==> config.mk <==
export PLATFORM = ihp-sg13g2
export DESIGN_NAME = status_reg_flat
export DESIGN_NICKNAME = d
export VERILOG_FILES = /design/src/rtl/status_reg_if.sv /design/src/rtl/status_reg.sv /design/src/flat_wrapper.sv
export SDC_FILE = /design/constraint.sdc
export NUM_CORES = 1
export LEC_CHECK = 0
export BUFFER_PORTS_ARGS = -buffer_cell sg13g2_buf_2
export CAP_MARGIN = 20
export CORE_AREA = 20 20 83 86
export DETAILED_ROUTE_END_ITERATION = 8
export DIE_AREA = 0 0 103 106
export GPL_TIMING_DRIVEN = 0
export MAX_ROUTING_LAYER = Metal4
export PLACE_DENSITY = 0.65
export SYNTH_ARGS = -nofsm -noshare
export SYNTH_HDL_FRONTEND = slang
export SYNTH_SLANG_ARGS = --single-unit
==> constraint.sdc <==
create_clock -name clk -period 1.1 [get_ports clk]
set_input_delay 0.055 -clock clk [delete_from_list [all_inputs] [get_ports clk]]
set_output_delay 0.055 -clock clk [all_outputs]
set_load 0.02 [all_outputs]
==> src/rtl/status_reg_if.sv <==
// ALU-flag / control bus between the 6502 controller (master) and the status register (slave).
// Carries the per-op flag update request, flag/load/interrupt controls, and the visible P outputs.
interface status_reg_if;
  logic       upd_en;
  logic [7:0] upd_mask;
  logic [7:0] alu_status;
  logic       flag_op_en;
  logic [2:0] flag_op;
  logic       load_en;
  logic [7:0] db_in;
  logic       irq_entry;
  logic       brk_push;
  logic [7:0] p;
  logic [7:0] p_push;
  logic       pend;

  modport master (
    output upd_en, upd_mask, alu_status, flag_op_en, flag_op,
           load_en, db_in, irq_entry, brk_push,
    input  p, p_push, pend
  );

  modport slave (
    input  upd_en, upd_mask, alu_status, flag_op_en, flag_op,
           load_en, db_in, irq_entry, brk_push,
    output p, p_push, pend
  );
endinterface

==> src/rtl/status_reg.sv <==
// 6502 P register: ALU flags merge 2 cycles after issue (1 with STATUS_BYPASS_EN); no backpressure.
// Per-bit priority rst > load > irq_entry > flag_op > pending ALU apply; bit5 always 1, bit4 never stored.
module status_reg #(
  parameter logic [7:0] RESET_P = 8'h24
) (
  input logic         clk,
  input logic         rst,
  status_reg_if.slave bus
);

  localparam logic [7:0] ALU_BITS = 8'hC3;

  logic [7:0] p_q, p_d;
  logic [7:0] pmask_q, pmask_d;
  logic       pend_q, pend_d;
  logic [7:0] p_vis;

  // Lowest-priority source is written first so higher ones overwrite only their own bits.
  always_comb begin
    p_d = p_q;
    if (pend_q) begin
      p_d = (p_q & ~pmask_q) | (bus.alu_status & pmask_q);
    end
    if (bus.flag_op_en) begin
      case (bus.flag_op)
        3'b000:  p_d[0] = 1'b0;
        3'b001:  p_d[0] = 1'b1;
        3'b010:  p_d[2] = 1'b0;
        3'b011:  p_d[2] = 1'b1;
        3'b100:  p_d[6] = 1'b0;
        3'b101:  p_d[3] = 1'b0;
        3'b110:  p_d[3] = 1'b1;
        default: ;
      endcase
    end
    if (bus.irq_entry) begin
      p_d[2] = 1'b1;
    end
    if (bus.load_en) begin
      p_d = {bus.db_in[7:6], 1'b1, p_q[4], bus.db_in[3:0]};
    end
    p_d[5] = 1'b1;
    p_d[4] = 1'b0;

    pend_d  = bus.upd_en & ~bus.load_en;
    pmask_d = pend_d ? (bus.upd_mask & ALU_BITS) : 8'h00;
  end

  always_ff @(posedge clk) begin
    if (rst) begin
      p_q     <= (RESET_P | 8'h20) & 8'hEF;
      pmask_q <= 8'h00;
      pend_q  <= 1'b0;
    end else begin
      p_q     <= p_d;
      pmask_q <= pmask_d;
      pend_q  <= pend_d;
    end
  end

`ifdef STATUS_BYPASS_EN
  assign p_vis = pend_q ? ((p_q & ~pmask_q) | (bus.alu_status & pmask_q)) : p_q;
`else
  assign p_vis = p_q;
`endif

  assign bus.p      = p_vis;
  assign bus.p_push = {p_vis[7:6], 1'b1, bus.brk_push, p_vis[3:0]};
  assign bus.pend   = pend_q;

endmodule

==> src/flat_wrapper.sv <==
// flat-port wrapper written by rule: the top's interface ports become plain ports
module status_reg_flat 
#(
  parameter logic [7:0] RESET_P = 8'h24
)
  (clk, rst, bus_upd_en, bus_upd_mask, bus_alu_status, bus_flag_op_en, bus_flag_op, bus_load_en, bus_db_in, bus_irq_entry, bus_brk_push, bus_p, bus_p_push, bus_pend);
  status_reg_if bus_i ();
  input logic clk;
  input logic rst;
  input wire logic [$bits(bus_i.upd_en)-1:0] bus_upd_en;
  input wire logic [$bits(bus_i.upd_mask)-1:0] bus_upd_mask;
  input wire logic [$bits(bus_i.alu_status)-1:0] bus_alu_status;
  input wire logic [$bits(bus_i.flag_op_en)-1:0] bus_flag_op_en;
  input wire logic [$bits(bus_i.flag_op)-1:0] bus_flag_op;
  input wire logic [$bits(bus_i.load_en)-1:0] bus_load_en;
  input wire logic [$bits(bus_i.db_in)-1:0] bus_db_in;
  input wire logic [$bits(bus_i.irq_entry)-1:0] bus_irq_entry;
  input wire logic [$bits(bus_i.brk_push)-1:0] bus_brk_push;
  output wire logic [$bits(bus_i.p)-1:0] bus_p;
  output wire logic [$bits(bus_i.p_push)-1:0] bus_p_push;
  output wire logic [$bits(bus_i.pend)-1:0] bus_pend;
  assign bus_i.upd_en = bus_upd_en;
  assign bus_i.upd_mask = bus_upd_mask;
  assign bus_i.alu_status = bus_alu_status;
  assign bus_i.flag_op_en = bus_flag_op_en;
  assign bus_i.flag_op = bus_flag_op;
  assign bus_i.load_en = bus_load_en;
  assign bus_i.db_in = bus_db_in;
  assign bus_i.irq_entry = bus_irq_entry;
  assign bus_i.brk_push = bus_brk_push;
  assign bus_p = bus_i.p;
  assign bus_p_push = bus_i.p_push;
  assign bus_pend = bus_i.pend;
  status_reg #(.RESET_P(RESET_P)) u_core (.clk(clk), .rst(rst), .bus(bus_i));
endmodule
==> results of run 1 <==
## layer usage
| metal | wire, um | vias up | GRT usage, % |
|---|---|---|---|
| Metal1 | - | 314 | - |
| Metal2 | 1480 | 217 | 10.0 |
| Metal3 | 957 | 9 | 4.54 |
| Metal4 | 59 | 0 | 0 |
| Metal5 | 0 | - | - |
## worst max path at each step
stage	end	slack [ns]	from	cells past startpoint
final	u_core.bus.p[0]	0.36	u_core.bus.pend	4
after global routing	u_core.bus.p[0]	0.29	u_core.bus.pend	4
after CTS	u_core.bus.p[0]	0.36	u_core.bus.pend	4
after detailed placement	u_core.bus.p[0]	0.38	u_core.bus.pend	4
after global placement	u_core.bus.p[0]	0.39	u_core.bus.pend	4
after floorplan	u_core.bus.p[0]	0.39	u_core.bus.pend	4
## worst max-delay path, delay by kind of cell (launching register included)
| kind | cells | cell delay (ns) |
|---|---|---|
| flip-flops | 1 | 0.25 |
| AND/OR/NAND/NOR | 1 | 0.06 |
| AO/OA/AOI/OAI | 2 | 0.16 |
| multiplexers | 1 | 0.14 |
## layout by cell type, fill, tap and decap left out, drive strengths merged
cell type  count
and2           6
nand2          5
nor2b          3
a22oi          2
tiehi         13
mux2           4
inv            2
tielo          1
dfrbpq        11
nand2b         3
buf           51
a21o           2
nor2           5
nand4          1
a21oi          3
o21ai          4
nor3           1
nand3          3
## logic make-up after synthesis
family,after synthesis
AOI/OAI and AO/OA,11
buffers and inverters,12
DFF,11
muxes,4
other,2
and+or+nand+nor,27
## state kept, by name, indices dropped and copies added, names as in the netlist
| signal | count |
|---|---|
| u_core.pmask_q | 4 |
| u_core.bus.pend | 1 |
| u_core.bus.p | 6 |
## per-stage QoR
step                setup slack [ns]  utilization, %  total power, mW
global route                   0.294            40.5            0.864
floorplan                      0.386               -            0.637
global placement               0.388            39.4            0.695
CTS                            0.357            40.5            0.838
finish                         0.364            40.5            0.827
detailed placement             0.382            39.6            0.699
## power breakdown
group	switching, mW	internal (mW)	total, mW
clock	0.0819	0.0572	0.139
combinational	0.0640	0.0625	0.127
sequential	0.00719	0.554	0.561
total	0.153	0.674	0.827
## cell type report
cell class | instances | area (um^2)
fill | 253 | 2250
clock inverter | 1 | 5.44
tie | 14 | 102
multi-input combinational | 42 | 434
timing repair buffer | 37 | 334
clock buffer | 3 | 27.2
inverter | 1 | 5.44
sequential | 11 | 539
buffer | 11 | 81.6
==> results.md, run 1 <==
Die:
- The standard-cell row count is 16.
- The core region is 3770 um^2.
- During I/O placement, the number of pins put on the boundary was 51.
- The die outline width is 103 um.
- The die covers 10,900 um^2.
- The flow inserted 0 tap cells.
- For this configuration, the core starts out at a cell density of 28.5%.
- The die outline height is 106 um.

Yosys:
- The most frequently used flop master after synthesis is sg13g2_dfrbpq_1.
- The most numerous cell in the Yosys netlist is sg13g2_dfrbpq_1.
- Sequential cells were found to cover 50.2% of the synthesized design area.
- The number of flip-flops and latches in the synthesized netlist is 11.
- Summing the areas of all compound-gate instances in the mapped netlist gives 10.3% of the synthesized area.
- After synthesis, the mean cell area works out to 16.0 um^2.
- Of the post-synthesis cell area, the part taken by muxes is 6.76%.
- The share of the synthesized netlist area taken by xor and xnor gates is 0%.
- The count of mapped cells out of synthesis is 67.
- The synthesized netlist occupies a cell area of 1070 um^2.
- By area the synthesized netlist is led by sg13g2_dfrbpq_1 50%, sg13g2_buf_1 6.8%, sg13g2_mux2_1 6.8%.
- The top cell type by area accounts for 50.2% of the synthesized area.
- In the synthesized netlist, the cells that appear most often are 11 x sg13g2_dfrbpq_1, 10 x sg13g2_buf_1, 6 x sg13g2_and2_1.
- The number of warning messages in the yosys log is 1.
- The cell taking the most area after synthesis is sg13g2_dfrbpq_1.
- The simple-gate share of the synthesized area is 23.3%.
- By area, the combinational part of the netlist is dominated by simple AND/OR/NAND/NOR gates.
- The number of distinct standard cells referenced by the synthesized netlist is 21.

Clock tree:
- The clock tree from TritonCTS is done.
- Clock tree synthesis found a total of 11 sinks.
- The CTS buffer count is 3.
- The post-cts resize count is 0.
- Once the clock tree was built, the setup fixing pass inserted 0 buffers.
- The clock passes through at most 2 buffers.
- The cts-stage hold buffer count is 0.
- In this run the number of H-tree levels came out at 1.
- The latest clock arrival within the worst-skew pair is 0.16 ns.
- Clock-pin slew was measured on the worst setup and hold paths at 0.06 ns.
- The root buffer cell chosen for the clock tree is sg13g2_buf_2.

Power:
- Power spread over the standard cell area amounts to 541 nW/um^2.
- The leakage power is 145 nW.
- Across the VDD grid, the largest voltage drop is 0.00284 V.

Setup path:
- On the critical path, the stage with the largest delay is an instance of sg13g2_dfrbpq_1.
- The startpoint kind of the worst setup timing path is a flip-flop.
- Traced cell by cell, the critical path runs through nand2_2 > mux2_1 > a22oi_1 > o21ai_1.
- The startpoint identified for the worst register-to-register timing path is u_core.bus.pend.
- The critical path is of the flip-flop to flip-flop type.
- The worst setup path is captured at a flip-flop.
- The worst register-to-register path ends at u_core.bus.p[0].
- The register-to-register setup slack is 0.36 ns.
- The data arrival time at the worst-slack endpoint is 0.77 ns.
- At the worst endpoint, the required time is 1.14 ns.
- The maximum fanout along the worst path is 5.
- The worst-case reg-to-reg path depth is 4.
- The largest single stage delay on the critical path is 0.25 ns.

STA:
- The number of max-fanout violations in the final report is 0.
- Summed over all failing endpoints, the final setup total negative slack is 0 ns.
- For the pin with the worst max-slew slack, the measured transition is 0.152 ns.
- For the finished layout, the period the worst path requires is 0.736 ns.
- Setup repair after global routing left no endpoint under its margin.
- The setup-violating endpoint count in the final report is 0.
- The final max-slew violation count is 0.
- The number of hold-slack violations in the final timing report was 0.
- The worst hold margin is 0.0301 ns.
- The worst-case clock skew is 0.000630 ns.
- The peak clock frequency supported by timing is 1.36 GHz.
- The relative max-transition margin is 93.9%.
- The share of the clock period used by the worst path is 66.9%.

Worst hold path:
- The capture endpoint of the worst hold path is u_core.pmask_q[0].
- The hold path startpoint is bus_upd_mask[0].
- Counting instances, the worst hold path has a depth of 2.
- The min-delay analysis places its worst path in the category input pin to flip-flop.

Global route:
- The number of antenna violations at the first check in global routing is 0.
- Entering global routing, the biggest net connects 9 pins.
- The global-route congestion overflow total is 0.
- The first-pass GRT wire length is 3.80 mm.
- The total routing resource utilization after global routing is 4.82%.
- The number of global-route vias before repair is 567.

Final layout:
- After the last flow step, the layout net total stands at 155.
- The layout overhead on the synthesized area is 42.2%.
- The number of antenna diodes in the final layout is 0.
- The ratio of cells with drive above 1 in the final layout is 37.5%.
- The final design instance area without fill is 1530 um^2.
- The count of cells in the finished layout, fillers not included, comes to 120.

Placed design:
- In this run the tool buffered the top-level ports with 36 buffer cells.
- The detailed placer's ending HPWL is 2.24 mm.
- The final estimated routing congestion in global placement is 0.627.
- The total placed instance area is 1500 um^2.
- After detailed placement, the design holds a cell count of 116.

Detailed routing:
- The first detailed-routing pass ran for 4 iterations.
- The number of vias in the routed layout is 540.
- The number of remaining DRC errors is 0.
- The initial detailed-routing violation count is 28.
- The via-per-instance ratio is 4.50.
- The count of nets left with antenna violations once routing finished came out at 0.
- The total wirelength of the detailed-routed design is 2.50 mm.
- The routed wire length per instance is 20.8 um.

Run status:
- The flow ran to the end, and the final reports show no timing, DRC or antenna violations.

Job:
- Across the run, the number of max-cap violations was 0.
(Power assumes the default switching activity.)
==> run 2: changes to the inputs <==
clock period = 0.8 ns   (was 1.1 ns; I/O delays follow)
==> run 2 against run 1 <==
Against the previous run:
- combinational power is 42% higher
- total power increased by 38%
- maximum frequency rose by 5.1%
- clock-buffer cell count stayed put
- setup slack got worse by 0.26 ns
- largest power group unchanged
==> results.md, run 2 (synthesized netlist as in run 1, its figures left out) <==
Run status:
- The run finished with clean final reports.

Final layout:
- The area growth from synthesis to layout is 45.4%.
- The most common cell after layout, fill and taps aside is sg13g2_buf_2.
- The final cell count without fillers was 122 (+1.7%).
- The ratio of cells with drive above 1 in the final layout is 37.7% (+0.20 points).
- The top cell types in the final layout, fill and taps aside, are 40 x sg13g2_buf_2, 13 x sg13g2_tiehi, 11 x sg13g2_buf_1.
- The number of diodes added for antenna fixing is 0 (unchanged).
- The flip-flop count of the largest register after layout is 6 (unchanged).
- The layout net count is 157 (+1.3%).

Clock tree:
- The number of sinks handled by clock tree synthesis is 11 (unchanged).
- The deepest clock path buffer count was 2 (unchanged).
- The CTS clock-pin slew for the worst setup and hold paths was 0.06 ns (about the same).
- The CTS buffer count is 3 (unchanged).
- The clock tree from TritonCTS is done.
- The clock tree root buffer cell is sg13g2_buf_2.
- The depth of the CTS H-tree is 1 (unchanged).
- The number of post-CTS setup repair buffers is 0 (unchanged).
- The latest clock arrival within the worst-skew pair was 0.16 ns (about the same).

Detailed routing:
- The initial detailed-routing violation count is 27 (-3.6%).
- The via-per-instance ratio is 4.47 (-0.73%).
- The length of the first detailed-routing pass in iterations is 4 (unchanged).
- The total wirelength of the detailed-routed design was 2.51 mm (+0.36%).
- The count of antenna-violating nets left after detailed routing is 0 (unchanged).
- The number of remaining DRC errors is 0 (unchanged).
- The routed wire length per instance is 20.5 um (-1.3%).
- The number of vias in the routed layout is 545 (+0.93%).

STA:
- The worst-case clock skew was 0.000531 ns (-0.0000990 ns).
- The final max-slew violation count was 0 (unchanged).
- The peak clock frequency supported by timing came to 1.43 GHz (+5.1%).
- The share of the clock period used by the worst path is 87.5% (+21 points).
- Setup repair after global routing left no endpoint under its margin.
- The number of hold-slack violations in the final timing report is 0 (unchanged).
- The setup-violating endpoint count in the final report is 0 (unchanged).
- The number of max-fanout violations in the final report is 0 (unchanged).
- The transition at the pin with the smallest max-transition slack came to 0.152 ns (-0.0000567 ns).
- The relative max-transition margin is 93.9% (about the same).
- The time the worst path needs with I/O delays and setup is 0.700 ns (-0.0360 ns).
- The accumulated negative setup slack was 0 ns (unchanged).

Setup path:
- The data arrival time at the worst-slack endpoint is 0.74 ns (-0.03 ns).
- The startpoint identified for the worst register-to-register timing path is u_core.bus.pend.
- The maximum fanout along the worst path is 5 (unchanged).
- The data required time at the worst endpoint is 0.84 ns (-0.30 ns).
- The startpoint kind of the worst setup timing path is a flip-flop.
- The critical path class is flip-flop to flip-flop.
- The register-to-register setup slack was 0.1 ns (-0.26 ns).
- The category of the worst setup path capture point is a flip-flop.
- The worst-case reg-to-reg path depth is 4 (unchanged).
- The critical register-to-register path endpoint is u_core.bus.p[0].

Worst hold path:
- The capture endpoint of the worst hold path is u_core.pmask_q[6].
- The depth of the worst hold-timing path was 2 (unchanged).
- In this run the most critical hold path is launched from bus_upd_mask[6].
- The worst hold path belongs to the class input pin to flip-flop.

Die:
- The die outline height is 106 um (unchanged).
- The area of the die came to 10,900 um^2 (unchanged).
- The core area came to 3770 um^2 (unchanged).
- The standard-cell row count came to 16 (unchanged).
- The tap cell count is 0 (unchanged).
- The initial standard-cell utilization of the core came to 28.5% (unchanged).
- The total I/O pin count is 51 (unchanged).
- The die outline width is 103 um (unchanged).

Global route:
- The largest net degree at the start of global routing is 9 (unchanged).
- The total routing resource utilization after global routing is 4.82% (unchanged).
- The global-route congestion overflow total is 0 (unchanged).
- The number of global-route vias before repair is 567 (unchanged).
- The number of antenna violations at the first check in global routing is 0 (unchanged).
- The first-pass GRT wire length is 3.80 mm (unchanged).

Power:
- The leakage power came to 145 nW (-0.49%).
- The power density of the placed cells is 732 nW/um^2 (+35%).
- The worst vdd rail ir drop came to 0.00391 V (+37%).

Placed design:
- The detailed placer's ending HPWL was 2.24 mm (unchanged).
- The count of input and output buffers is 36 (unchanged).
- The final estimated routing congestion in global placement is 0.627 (unchanged).
- The count of placed standard cells including taps is 116 (unchanged).

Job:
- The number of max-cap violations is 0 (unchanged).
run 2: cell types whose count changed in the layout (fill, tap and decap cells not counted):
cell                  change
sg13g2_dfrbpq_1           -1
sg13g2_dfrbpq_2           +1
sg13g2_dlygate4sd3_1      +2
run 2: area by class of cell:
type | instances | area [um^2]
Buffer | 11 | 81.6
Timing Repair Buffer | 39 | 367
Clock inverter | 1 | 5.44
Tie cell | 14 | 102
Sequential cell | 11 | 541
Clock buffer | 3 | 27.2
Multi-Input combinational cell | 42 | 434
Fill cell | 249 | 2210
Inverter | 1 | 5.44
run 2: how the worst max path moves through the flow:
stage                    start         endpoint  slack [ns]  depth (start not counted)
2_1_floorplan  u_core.bus.pend  u_core.bus.p[0]        0.09                          4
3_3_place_gp   u_core.bus.pend  u_core.bus.p[0]        0.09                          4
3_5_place_dp   u_core.bus.pend  u_core.bus.p[0]        0.08                          4
4_1_cts        u_core.bus.pend  u_core.bus.p[0]        0.06                          4
5_1_grt        u_core.bus.pend  u_core.bus.p[0]        0.04                          4
6_report       u_core.bus.pend  u_core.bus.p[0]         0.1                          4
run 2: routing by layer:
metal / vias to the layer above / routed length, um / global-route usage [%]
Metal1: 318 / - / -
Metal2: 218 / 1490 / 10.0
Metal4: 0 / 59 / 0
Metal5: - / 0 / -
Metal3: 9 / 955 / 4.54
run 2: per-stage QoR:
stage | setup slack, ns | utilization, % | power [mW] | hold slack, ns | cell area (um^2)
after floorplan | 0.0859 | - | 0.876 | 0.0959 | 1160
after global placement | 0.0876 | 39.4 | 0.956 | 0.190 | 1490
after detailed placement | 0.0818 | 39.6 | 0.961 | 0.192 | 1500
after CTS | 0.0571 | 40.5 | 1.15 | 0.00526 | 1530
after global routing | 0.0416 | 41.4 | 1.20 | 0.00218 | 1560
final | 0.0996 | 41.4 | 1.14 | 0.0154 | 1560
run 2: timing repair:
action	CTS	global route
endpoints found under the setup margin	0	1
gates resized for setup	0	1
endpoints found under the hold margin	0	2
hold buffers	0	2
run 2: critical path: stages, from the launching register on:
cell and delay [ns]:
sg13g2_dfrbpq_2 0.23, sg13g2_nand2_2 0.05, sg13g2_mux2_1 0.13, sg13g2_a22oi_1 0.06
sg13g2_o21ai_1 0.10
run 2: power by group:
part	total (mW)	internal, mW	switching, mW
combinational	0.180	0.0912	0.0887
clock	0.192	0.0787	0.113
sequential	0.773	0.763	0.00991
==> run 3: changes to the inputs <==
MAX_ROUTING_LAYER = not set   (was Metal4)
SETUP_SLACK_MARGIN = 0.5   (was not set)
==> run 3 against run 2 <==
Against the previous run:
- non-clock buffer count is 1 higher
- critical path depth is the same
- first-iteration DRC count shrank 3.7%
- via count down 1.7%
- routed wire length increased by 5.6%
- maximum frequency grew 0.45%
- core utilization up 8.7 points
- worst hold slack better by 0.0088 ns
- final cell count increased by 0.82%
- combinational power up 51%
- highest routed layer unchanged
==> results.md, run 3 (synthesized netlist as in run 1, its figures left out) <==
STA:
- The final max-slew violation count came to 0 (unchanged).
- The time the worst path needs with I/O delays and setup is 0.697 ns (-0.00311 ns).
- The final worst setup slack came to 0.103 ns (+0.00311 ns).
- The number of hold-slack violations in the final timing report is 0 (unchanged).
- Setup repair after global routing could not meet its margin everywhere.
- The share of the clock period used by the worst path is 87.2% (-0.39 points).
- The number of max-fanout violations in the final report is 0 (unchanged).
- The accumulated negative setup slack is 0 ns (unchanged).
- The setup-violating endpoint count in the final report came to 0 (unchanged).
- The peak clock frequency supported by timing is 1.43 GHz (+0.45%).
- The relative max-transition margin is 94.0% (about the same).
- The transition at the pin with the smallest max-transition slack is 0.150 ns (-0.00129 ns).
- The worst-case clock skew was 0.00166 ns (+0.00112 ns).

Setup path:
- The maximum fanout along the worst path is 5 (unchanged).
- The data arrival time at the worst-slack endpoint is 0.73 ns (about the same).
- The worst setup path is captured at a flip-flop.
- The worst-case reg-to-reg path depth is 4 (unchanged).
- The critical path class is flip-flop to flip-flop.
- The data required time at the worst endpoint came to 0.83 ns (about the same).
- STA classifies the critical path startpoint as a flip-flop.

Detailed routing:
- The wire length on Metal2 was 1.60 mm (+7.2%).
- The number of remaining DRC errors is 0 (unchanged).
- The length of the first detailed-routing pass in iterations is 4 (unchanged).
- The wire length on Metal4 is 12 um (-80%).
- The via-per-instance ratio is 4.36 (-2.5%).
- The initial detailed-routing violation count is 26 (-3.7%).
- The routed length on Metal3 was 1.04 mm (+8.4%).
- The total wirelength of the detailed-routed design came to 2.65 mm (+5.6%).
- The routed wire length per instance is 21.5 um (+4.8%).
- The number of vias in the routed layout came to 536 (-1.7%).
- The count of antenna-violating nets left after detailed routing is 0 (unchanged).

Die:
- The tap cell count is 0 (unchanged).
- The standard-cell row count is 16 (unchanged).
- The area of the die is 10,900 um^2 (unchanged).
- The core area is 3770 um^2 (unchanged).
- The initial standard-cell utilization of the core is 28.5% (unchanged).
- The die outline width is 103 um (unchanged).
- The die outline height is 106 um (unchanged).
- The total I/O pin count is 51 (unchanged).

Clock tree:
- The depth of the CTS H-tree was 1 (unchanged).
- The clock tree from TritonCTS is done.
- The CTS buffer count is 3 (unchanged).
- The deepest clock path buffer count is 2 (unchanged).
- The number of sinks handled by clock tree synthesis is 11 (unchanged).
- The latest clock arrival within the worst-skew pair is 0.16 ns (about the same).
- The CTS clock-pin slew for the worst setup and hold paths is 0.06 ns (about the same).
- The tree is rooted in a sg13g2_buf_2.

Global route:
- The total routing resource utilization after global routing was 3.57% (-1.2 points).
- The global-route congestion overflow total is 0 (unchanged).
- The number of antenna violations at the first check in global routing is 0 (unchanged).
- The largest net degree at the start of global routing is 9 (unchanged).
- The first-pass GRT wire length is 3.95 mm (+3.8%).
- The number of global-route vias before repair is 543 (-4.2%).

Placed design:
- The final estimated routing congestion in global placement came to 0.507 (-19%).
- The count of input and output buffers is 36 (unchanged).
- The detailed placer's ending HPWL is 2.22 mm (-1.0%).
- The minimum setup slack after placement is 0.0911 ns (+0.00930 ns).

Final layout:
- The layout net count came to 158 (+0.64%).
- The flip-flop count of the largest register after layout came to 6 (unchanged).
- The library cells used most frequently in the layout, excluding fill and tap cells, are 26 x sg13g2_buf_2, 19 x sg13g2_buf_8, 13 x sg13g2_tiehi.
- The ratio of cells with drive above 1 in the final layout was 48.8% (+11 points).
- Compared with the post-synthesis result, the final layout area differs by 76.0%.
- The most common cell after layout, fill and taps aside is sg13g2_buf_2.
- The number of diodes added for antenna fixing is 0 (unchanged).

Job:
- The number of max-cap violations is 0 (unchanged).

Power:
- The power density of the placed cells is 658 nW/um^2 (-10%).
- The worst vdd rail ir drop was 0.00811 V (+110%).
- The leakage power came to 134 nW (-7.3%).

Run status:
- The run finished with clean final reports.

Worst hold path:
- The depth of the worst hold-timing path was 2 (unchanged).
- In this run the worst hold path is classified as input pin to flip-flop.
-- run 3: cell types whose count changed in the layout (fill, tap and decap cells not counted), sizes merged --
cell,change
buf,+3
dlygate4sd3,-2
-- run 3: critical path: stages (launching register included) --
cell             delay [ns]
sg13g2_dfrbpq_2        0.22
sg13g2_nand2_2         0.05
sg13g2_mux2_1          0.13
sg13g2_a22oi_1         0.06
sg13g2_o21ai_1         0.10
-- run 3: cell type report --
type                            instances  area, um^2
Inverter                                1        5.44
Buffer                                 11         165
Sequential cell                        11         552
Fill cell                             228        1880
Timing Repair Buffer                   40         595
Tie cell                               14         102
Clock inverter                          1        5.44
Multi-Input combinational cell         42         439
Clock buffer                            3        27.2
-- run 3: final timing paths --
kind / startpoint / to / slack (ns)
setup / recovery: u_core.bus.pend / u_core.bus.p[0] / 0.10
hold / removal: bus_upd_mask[7] / u_core.pmask_q[7] / 0.02
setup reg to reg: u_core.bus.pend / u_core.bus.p[0] / 0.10
hold reg to reg: u_core.bus.p[3] / u_core.bus.p[3] / 0.46
-- run 3: repair_timing --
action                                  CTS  global route
hold endpoints to repair                  0             0
hold buffers                              0             0
gates resized for setup                  18             0
setup buffers                             3             0
pin swaps                                 5             3
endpoints found under the setup margin   24            23
-- run 3: report_power, final --
group | total (mW) | internal [mW] | switching (mW)
logic | 0.272 | 0.174 | 0.0973
clock network | 0.186 | 0.0786 | 0.107
registers | 0.786 | 0.769 | 0.0164
-- run 3: layer usage --
metal   track usage [%]  part of all wire (%)
Metal4                0                  0.45
Metal2             10.7                    60
Metal5                0                     0
Metal3             4.54                    39
-- run 3: metrics by stage --
| stage | util (%) | cells | hold slack, ns | cell area [um^2] | total power [mW] |
|---|---|---|---|---|---|
| finish | 50.1 | 123 | 0.0242 | 1890 | 1.24 |
| global route | 50.1 | 123 | 0.00542 | 1890 | 1.30 |
| CTS | 50.1 | 123 | 0.0135 | 1890 | 1.26 |
| detailed placement | 42.3 | 116 | 0.196 | 1590 | 0.996 |
| global placement | 42.1 | 115 | 0.195 | 1590 | 0.991 |
| floorplan | - | 79 | 0.0958 | 1260 | 0.911 |
